$ cat src/rtl/alu_arbiter_pkg.sv
// Shared definitions for the ALU arbiter slice: opcodes, FSM states and
// the helper that decides which opcodes report overflow.
package alu_arbiter_pkg;

    localparam logic [2:0] ALU_AND = 3'b000;
    localparam logic [2:0] ALU_OR  = 3'b001;
    localparam logic [2:0] ALU_ADD = 3'b010;
    localparam logic [2:0] ALU_SUB = 3'b011;
    localparam logic [2:0] ALU_SLT = 3'b100;
    localparam logic [2:0] ALU_NOT = 3'b101;
    localparam logic [2:0] ALU_NOR = 3'b110;
    localparam logic [2:0] ALU_XOR = 3'b111;

    typedef enum logic [1:0] {
        ARB_IDLE = 2'd0,
        ARB_EXEC = 2'd1,
        ARB_RESP = 2'd2
    } arb_state_t;

    function automatic logic op_has_of(input logic [2:0] op);
        return (op == ALU_ADD) || (op == ALU_SUB);
    endfunction

endpackage

$ cat src/rtl/alu.sv
// Single-cycle combinational 32-bit ALU shared by the arbiter. OF carries the
// raw add/sub overflow; callers mask it for non-arithmetic ops.
module alu
    import alu_arbiter_pkg::*;
(
    input  logic [2:0]  OP,
    input  logic [31:0] A,
    input  logic [31:0] B,
    output logic [31:0] OUT,
    output logic        ZERO,
    output logic        OF
);

    logic [31:0] sum;
    logic [31:0] diff;
    logic        oflow_add;
    logic        oflow_sub;

    assign sum       = A + B;
    assign diff      = A - B;
    assign oflow_add = (A[31] == B[31]) && (sum[31] != A[31]);
    assign oflow_sub = (A[31] != B[31]) && (diff[31] != A[31]);

    // SLT uses the corrected sign of A-B so it stays right across overflow.
    always_comb begin
        OUT = '0;
        case (OP)
            ALU_AND: OUT = A & B;
            ALU_OR:  OUT = A | B;
            ALU_ADD: OUT = sum;
            ALU_SUB: OUT = diff;
            ALU_SLT: OUT = {31'd0, diff[31] ^ oflow_sub};
            ALU_NOT: OUT = ~A;
            ALU_NOR: OUT = ~(A | B);
            ALU_XOR: OUT = A ^ B;
            default: OUT = '0;
        endcase
    end

    assign ZERO = (OUT == 32'd0);
    assign OF   = (OP == ALU_SUB) ? oflow_sub : oflow_add;

endmodule

$ cat src/rtl/rr_arbiter.sv
// Combinational round-robin picker: the first asserted request after
// last_grant (wrapping) wins; outputs the one-hot grant and its index.
module rr_arbiter #(
    parameter int NREQ = 4,
    localparam int IW  = $clog2(NREQ)
) (
    input  logic [NREQ-1:0] req,
    input  logic [IW-1:0]   last_grant,
    output logic [NREQ-1:0] grant,
    output logic [IW-1:0]   grant_idx
);

    function automatic logic [IW-1:0] wrap_idx(input logic [IW-1:0] base, input int offset);
        int s;
        s = int'(base) + offset;
        if (s >= NREQ) s = s - NREQ;
        return IW'(s);
    endfunction

    // Walk from lowest to highest priority so the nearest requester wins last.
    always_comb begin
        grant     = '0;
        grant_idx = '0;
        for (int k = NREQ; k >= 1; k--) begin
            if (req[wrap_idx(last_grant, k)]) begin
                grant_idx = wrap_idx(last_grant, k);
                grant     = NREQ'(1) << wrap_idx(last_grant, k);
            end
        end
    end

endmodule

$ cat src/rtl/alu_arbiter.sv
// Shares one ALU among NREQ requesters: round-robin grant, one-cycle execute,
// and a registered result held until the winning requester accepts it.
module alu_arbiter
    import alu_arbiter_pkg::*;
#(
    parameter int NREQ = 4,
    parameter int W    = 32
) (
    input  logic            clk,
    input  logic            rst_n,
    input  logic [NREQ-1:0] req_valid,
    output logic [NREQ-1:0] req_ready,
    input  logic [3*NREQ-1:0] req_op,
    input  logic [W*NREQ-1:0] req_a,
    input  logic [W*NREQ-1:0] req_b,
    output logic [NREQ-1:0] rsp_valid,
    input  logic [NREQ-1:0] rsp_ready,
    output logic [W-1:0]    rsp_data,
    output logic            rsp_zero,
    output logic            rsp_of
);

    localparam int IW = $clog2(NREQ);

    arb_state_t      state;
    logic [IW-1:0]   last_grant;
    logic [2:0]      op_q;
    logic [W-1:0]    a_q;
    logic [W-1:0]    b_q;

    logic [NREQ-1:0] grant;
    logic [IW-1:0]   grant_idx;
    logic [2:0]      sel_op;
    logic [W-1:0]    sel_a;
    logic [W-1:0]    sel_b;
    logic [W-1:0]    alu_out;
    logic            alu_zero;
    logic            alu_of;

    rr_arbiter #(.NREQ(NREQ)) u_rr (
        .req        (req_valid),
        .last_grant (last_grant),
        .grant      (grant),
        .grant_idx  (grant_idx)
    );

    always_comb begin
        sel_op = '0;
        sel_a  = '0;
        sel_b  = '0;
        for (int i = 0; i < NREQ; i++) begin
            if (grant[i]) begin
                sel_op = req_op[3*i +: 3];
                sel_a  = req_a[W*i +: W];
                sel_b  = req_b[W*i +: W];
            end
        end
    end

    assign req_ready = (state == ARB_IDLE) ? grant : '0;

    alu u_alu (
        .OP   (op_q),
        .A    (a_q),
        .B    (b_q),
        .OUT  (alu_out),
        .ZERO (alu_zero),
        .OF   (alu_of)
    );

    // last_grant doubles as the index of the in-flight winner.
    always_ff @(posedge clk or negedge rst_n) begin
        if (!rst_n) begin
            state      <= ARB_IDLE;
            last_grant <= IW'(NREQ - 1);
            op_q       <= '0;
            a_q        <= '0;
            b_q        <= '0;
            rsp_valid  <= '0;
            rsp_data   <= '0;
            rsp_zero   <= 1'b0;
            rsp_of     <= 1'b0;
        end else begin
            case (state)
                ARB_IDLE: begin
                    if (|grant) begin
                        op_q       <= sel_op;
                        a_q        <= sel_a;
                        b_q        <= sel_b;
                        last_grant <= grant_idx;
                        state      <= ARB_EXEC;
                    end
                end
                ARB_EXEC: begin
                    rsp_data  <= alu_out;
                    rsp_zero  <= alu_zero;
                    rsp_of    <= alu_of & op_has_of(op_q);
                    rsp_valid <= NREQ'(1) << last_grant;
                    state     <= ARB_RESP;
                end
                ARB_RESP: begin
                    if (rsp_ready[last_grant]) begin
                        rsp_valid <= '0;
                        state     <= ARB_IDLE;
                    end
                end
                default: state <= ARB_IDLE;
            endcase
        end
    end

endmodule

$ cat config.mk
export PLATFORM = asap7
export DESIGN_NAME = alu_arbiter
export DESIGN_NICKNAME = d
export VERILOG_FILES = /design/src/rtl/alu_arbiter_pkg.sv /design/src/rtl/alu.sv /design/src/rtl/rr_arbiter.sv /design/src/rtl/alu_arbiter.sv
export SDC_FILE = /design/constraint.sdc
export NUM_CORES = 1
export LEC_CHECK = 0
export BUFFER_PORTS_ARGS = -buffer_cell BUFx2_ASAP7_75t_R
export CORE_MARGIN = 0.75
export CORE_UTILIZATION = 29
export CORNER = TC
export DETAILED_ROUTE_END_ITERATION = 10
export SETUP_SLACK_MARGIN = 20.0
export SLEW_MARGIN = 20
export SYNTH_ARGS = -nofsm -noshare
export SYNTH_HDL_FRONTEND = slang
export SYNTH_HIERARCHICAL = 1
export SYNTH_MINIMUM_KEEP_SIZE = 0
export SYNTH_SLANG_ARGS = --single-unit
$ cat constraint.sdc
# times in ps, capacitances in fF
create_clock -name clk -period 710 [get_ports clk]
set_clock_uncertainty 10 [all_clocks]
set_input_delay 106.5 -clock clk [delete_from_list [all_inputs] [get_ports clk]]
set_output_delay 106.5 -clock clk [all_outputs]
set_load 5 [all_outputs]
==> results.toml, run 1 <==
[yosys]
synth_area_um2 = 218
synthFlopType = "DFFASRHQNx1"
yosysWarnings = 34
synthAdderAreaFrac = 0.0427
synth-compound-area-share = 0.348
synth.most_common_cell = "AND2x2"
yosysTopAreaCell = "DFFASRHQNx1"
synth.top_cell.area_share = 0.189
synth-simple-area-share = 0.262
synth_comb_area_leader = "compound AO/OA/AOI/OAI gates"
synth_commonest_cells = "AND2x2, AO21x1, INVx1, BUFx2, DFFASRHQNx1"
synth_xor_area_frac = 0.0517
async_flop_share = 1.00
synth_cell_types = 54
yosysSeqAreaShare = 0.189
yosys_register_bits = 109
syn_inst = 1915
avgSynthCellArea_um2 = 0.114
ys_top_cells_by_area = "DFFASRHQNx1, AND2x2, AO21x1, OA222x2, INVx1"

[worst_setup_path]
cp_max_fo = 8
slowest_delay_ps = 56
cp-startpoint = "b_q[0]$_DFFE_PN0P_"
start_kind = "register"
end_kind = "register"
path_delay_family = "simple AND/OR/NAND/NOR gates"
cp_num_buf_inv = 3
r2r_start = "b_q[0]$_DFFE_PN0P_"
crit_required_ps = 741
crit_type = "reg2reg"
arrival_ps = 642
cp_common_cell = "INVx1"
slowest_stage = "DFFASRHQNx1"
crit_chain = "INVx1, NAND2x1, INVx1, FAx1, INVx1, OA211x2, OR3x1, AO32x1, AOI211x1, OA221x2, OA221x2, AND5x1, AND5x1, AND4x1, AND4x2, AO21x1"

[route]
via_count = 19121
wl_m4_um = 741
drtIter0Drc = 560
drt-m2-wl_mm = 2.64
avgViaCountPerCell = 7.74
first_pass_iters = 6
detail_route.wl_per_cell_um = 2.60
final_antenna_net_count = 0
drc_errors = 0
wl_m3_mm = 2.89
drt_wl_total_mm = 6.44

[timing]
whs_ps = 37.0
tightest_slew_ps = 215
worst_slack_ps = 98.8
period_share = 0.861
rsz0062_at_grt = "false"
fmax_mhz = 1640
hold_viol = 0
relSlewSlack = 0.328
slew_viol_final = 0
fin_crit_ps = 611
finalSetupTns_ps = 0
setup_viol = 0

[clocking]
clk_pin_slew_worst_paths_ps = 23
cts_setup_buffers = 0
root_buffer = "BUFx8"
clkSinkCount = 109
htree_num_levels = 3
cts-resized-gates = 0
insertion_delay_ps = 62
numCtsBuffers = 9
tritoncts = "built"
hold_buffers = 0
cts_buffer_depth = 2

[floorplan]
ioPinCount = 320
initial_core_util = 0.292
dieArea_um2 = 837
core_area_um2 = 747
fp-row-count = 101
fp.dieW_um = 28.9
fp.dieH_um = 28.9

[worst_hold_path]
hold_class = "in2async"

[place]
io_buffers = 319
gp_routability_congestion = 0.596
placed_area_um2 = 243
dp_hpwl_mm = 5.16
pre_cts_ws_ps = 105

[run]
cap_violations = 0

[layout]
drive_gt1_frac = 0.468
fin_area_um2 = 246
fin_nets = 2494
area_growth_pct = 12.8
antennaDiodeCount = 0

[global_routing]
grt_pass1_vias = 17335
grt_pass1_wl_mm = 9.61
grt_overflow = 0
grt_max_degree = 78
grt_use_total = 0.0902

[power]
power.density_nw_per_um2 = 11900
total_power_uw = 2930
ir_drop_mv = 4.34
leakagePower_uw = 0.189

[run_status]
status = "finished clean"
## kinds of logic after synthesis
logic type / count (synthesis)
adders and majority gates: 70
and+or+nand+nor: 632
DFF: 109
AOI/OAI and AO/OA: 644
other: 1
xor gates and xnor gates: 70
buffers and inverters: 389
## worst register-to-register path, delay by kind of cell (launching register included)
| kind | cells | stage delay (ps) |
|---|---|---|
| DFF | 1 | 56 |
| and+or+nand+nor | 6 | 222 |
| adders and majority gates | 1 | 30 |
| AOI/OAI and AO/OA | 6 | 205 |
| buffers and inverters | 3 | 70 |
## cell type report
| class | instances | area, µm² |
|---|---|---|
| flip-flops and latches | 109 | 41.3 |
| repair buffers | 342 | 26.2 |
| clock buffers | 11 | 1.95 |
| inverters | 227 | 10.1 |
| clock inverters | 5 | 0.700 |
| tie cells | 109 | 4.77 |
| fillers | 3688 | 500 |
| multi-input cells | 1416 | 154 |
| well taps | 253 | 7.38 |
## state kept, by name, indices dropped and copies added (netlist names)
name        cells
a_q            32
b_q            32
last_grant      2
op_q            3
rsp_data       32
rsp_of          1
rsp_valid       4
rsp_zero        1
state           2
## routing by layer
metal | GRT usage | vias up
M2 | 0.227 | 10341
M3 | 0.168 | 1377
M5 | 0.0168 | 2
M4 | 0.0300 | 181
M7 | 0 | -
M6 | 0 | 0
M1 | - | 7220
## cells in the final DEF, fill, tap and decap left out, types with 68 or more instances in the layout
cell type    Yosys  final
TIEHIx1          1    109
INVx1          222    217
OA222x2         68     68
AND2x2         311    311
NOR2x1          80     80
DFFASRHQNx1    109    109
AO21x1         287    287
MAJx2           68     68
BUFx2          129    318
AND3x1          85     85
## final timing paths
path | end | slack [ps] | cells after the start
max | rsp_zero$_DFFE_PN0P_ | 99 | 16
min | a_q[30]$_DFFE_PN0P_ | 37 | 1
max reg2reg | rsp_zero$_DFFE_PN0P_ | 99 | 16
min reg2reg | rsp_valid[3]$_DFFE_PN0P_ | 63 | 2
max in group asynchronous | last_grant[0]$_DFFE_PN1P_ | 495 | 2
min in group clk | rsp_valid[3]$_DFFE_PN0P_ | 63 | 2
## stage by stage
stage,utilization,std cells
2_1_floorplan,-,2023
3_3_place_gp,0.325,2453
3_5_place_dp,0.325,2453
4_1_cts,0.328,2469
5_1_grt,0.330,2472
6_report,0.330,2472
## power breakdown
| part | switching (µW) | internal [µW] | leakage (µW) | total, µW |
|---|---|---|---|---|
| clock | 68.6 | 58.1 | 0.00330 | 127 |
| combinational | 1370 | 1110 | 0.168 | 2470 |
| sequential | 41.2 | 292 | 0.0180 | 333 |
| total | 1480 | 1460 | 0.189 | 2930 |
Note: power is estimated with default switching activity, not from simulation.
==> run 2, diff against run 1 <==
- CORE_ASPECT_RATIO: unset -> 0.8
- RECOVER_POWER: unset -> 100
==> run 2 against run 1 <==
  * Core utilization about the same
  * Critical path type unchanged
  * Via count up 2.0%
  * Design area down 0.46%
  * Final cell count down 1.1%
  * The run now ends with slew limit unresolved
  * Combinational power about the same
  * Sequential power about the same
  * Clock power down 6%
==> results.toml, run 2 (synthesis gave the netlist of run 1 again) <==
[run_status]
status = "finished, violations left"
violations = "slew limit"

[route]
avgViaCountPerCell = 7.98
final_antenna_net_count = 0
drc_errors = 0
detail_route.wl_per_cell_um = 2.72
via_count = 19511
first_pass_iters = 5
drtIter0Drc = 513
drt_wl_total_mm = 6.64

[worst_hold_path]
hold_class = "in2async"

[timing]
period_share = 0.881
tightest_slew_ps = 347
hold_viol = 0
relSlewSlack = -0.0838
setup_viol = 0
finalSetupTns_ps = 0
slew_viol_final = 34
fmax_mhz = 1600
rsz0062_at_grt = "false"
fin_crit_ps = 625

[place]
gp_routability_congestion = 0.612
placed_area_um2 = 242
io_buffers = 319
dp_hpwl_mm = 5.30

[global_routing]
grt_max_degree = 71
grt_use_total = 0.0932
grt_overflow = 0
grt_pass1_vias = 17557
grt_pass1_wl_mm = 9.84

[floorplan]
dieArea_um2 = 838
initial_core_util = 0.293
fp.dieH_um = 26.0
ioPinCount = 320
fp-row-count = 90
fp.dieW_um = 32.2
core_area_um2 = 744

[layout]
fin_area_um2 = 245
reg.largest.list = "a_q: 32 flops, b_q: 32 flops, rsp_data: 32 flops"
area_growth_pct = 12.3
fin_nets = 2496
mostFrequentLayoutCells = "BUFx2, AND2x2, AO21x1"
final_common_cell = "BUFx2"
antennaDiodeCount = 0
drive_gt1_frac = 0.468

[power]
ir_drop_mv = 3.15
leakagePower_uw = 0.188
power.density_nw_per_um2 = 12000

[worst_setup_path]
crit_required_ps = 741
r2r_start = "op_q[2]$_DFFE_PN0P_"
cp_max_fo = 27
path_depth = 12
cp_num_buf_inv = 3
path_delay_family = "buffers and inverters"
crit_type = "reg2reg"
end_kind = "register"
arrival_ps = 657
r2r_end = "rsp_zero$_DFFE_PN0P_"
reg2reg_depth = 12
slowest_delay_ps = 83
start_kind = "register"
crit_chain = "INVx2, INVx1, AND3x1, BUFx2, OA21x2, AO221x1, NAND2x1, OA211x2, AND5x1, AND4x1, AND4x2, AO21x1"
slowest_stage = "INVx1"
regToRegSetupSlack_ps = 85

[clocking]
cts_buffer_depth = 2
clk_pin_slew_worst_paths_ps = 21
cts_setup_buffers = 0
insertion_delay_ps = 62
numCtsBuffers = 9
hold_buffers = 0
htree_num_levels = 3
clkSinkCount = 109
cts-resized-gates = 0
tritoncts = "built"
root_buffer = "BUFx8"

[run]
cap_violations = 0
run 2: cell count changes in the layout (fill, tap and decap cells not counted), sizes merged:
cell / change
BUF: +2
INV: -1
run 2: power breakdown:
part	internal, µW	switching (µW)
sequential	292	42.2
combinational	1110	1370
clock	52.9	66.8
run 2: worst max-delay path by stage:
stage | startpoint | to
final | op_q[2]$_DFFE_PN0P_ | rsp_zero$_DFFE_PN0P_
after global routing | op_q[2]$_DFFE_PN0P_ | rsp_zero$_DFFE_PN0P_
after CTS | b_q[0]$_DFFE_PN0P_ | rsp_zero$_DFFE_PN0P_
after detailed placement | b_q[0]$_DFFE_PN0P_ | rsp_zero$_DFFE_PN0P_
after global placement | b_q[0]$_DFFE_PN0P_ | rsp_zero$_DFFE_PN0P_
after floorplan | b_q[0]$_DFFE_PN0P_ | rsp_zero$_DFFE_PN0P_
run 2: worst register-to-register path, delay by kind of cell, from the launching register on:
| kind | cells | stage delay (ps) |
|---|---|---|
| DFF | 1 | 66 |
| buffers and inverters | 3 | 206 |
| and+or+nand+nor | 5 | 202 |
| AOI/OAI and AO/OA | 4 | 123 |
run 2: per-stage QoR:
step | total power (µW) | util | std cells | hold WS (ps) | setup WS (ps)
after floorplan | 2520 | - | 2023 | 64.3 | 151
after global placement | 2780 | 0.325 | 2427 | 63.8 | 108
after detailed placement | 2790 | 0.325 | 2427 | 63.4 | 102
after CTS | 2910 | 0.328 | 2442 | 44.0 | 97.0
after global routing | 3060 | 0.329 | 2446 | 64.3 | 63.6
final | 2930 | 0.329 | 2446 | 60.5 | 84.6
run 2: area by class of cell:
type / count / area [µm²]
clock inverters: 4 / 0.612
well taps: 226 / 6.59
inverters: 227 / 10.1
flip-flops and latches: 109 / 41.3
multi-input cells: 1416 / 154
tie cells: 109 / 4.77
repair buffers: 344 / 26.2
fillers: 3657 / 499
clock buffers: 11 / 1.82
run 2: metal layers:
metal | wire length (µm) | GRT usage | vias to the layer above
M1 | - | - | 7227
M6 | 5 | 0 | 0
M7 | 0 | 0 | -
M4 | 896 | 0.0387 | 193
M3 | 2790 | 0.161 | 1552
M5 | 180 | 0.0191 | 5
M2 | 2770 | 0.239 | 10534
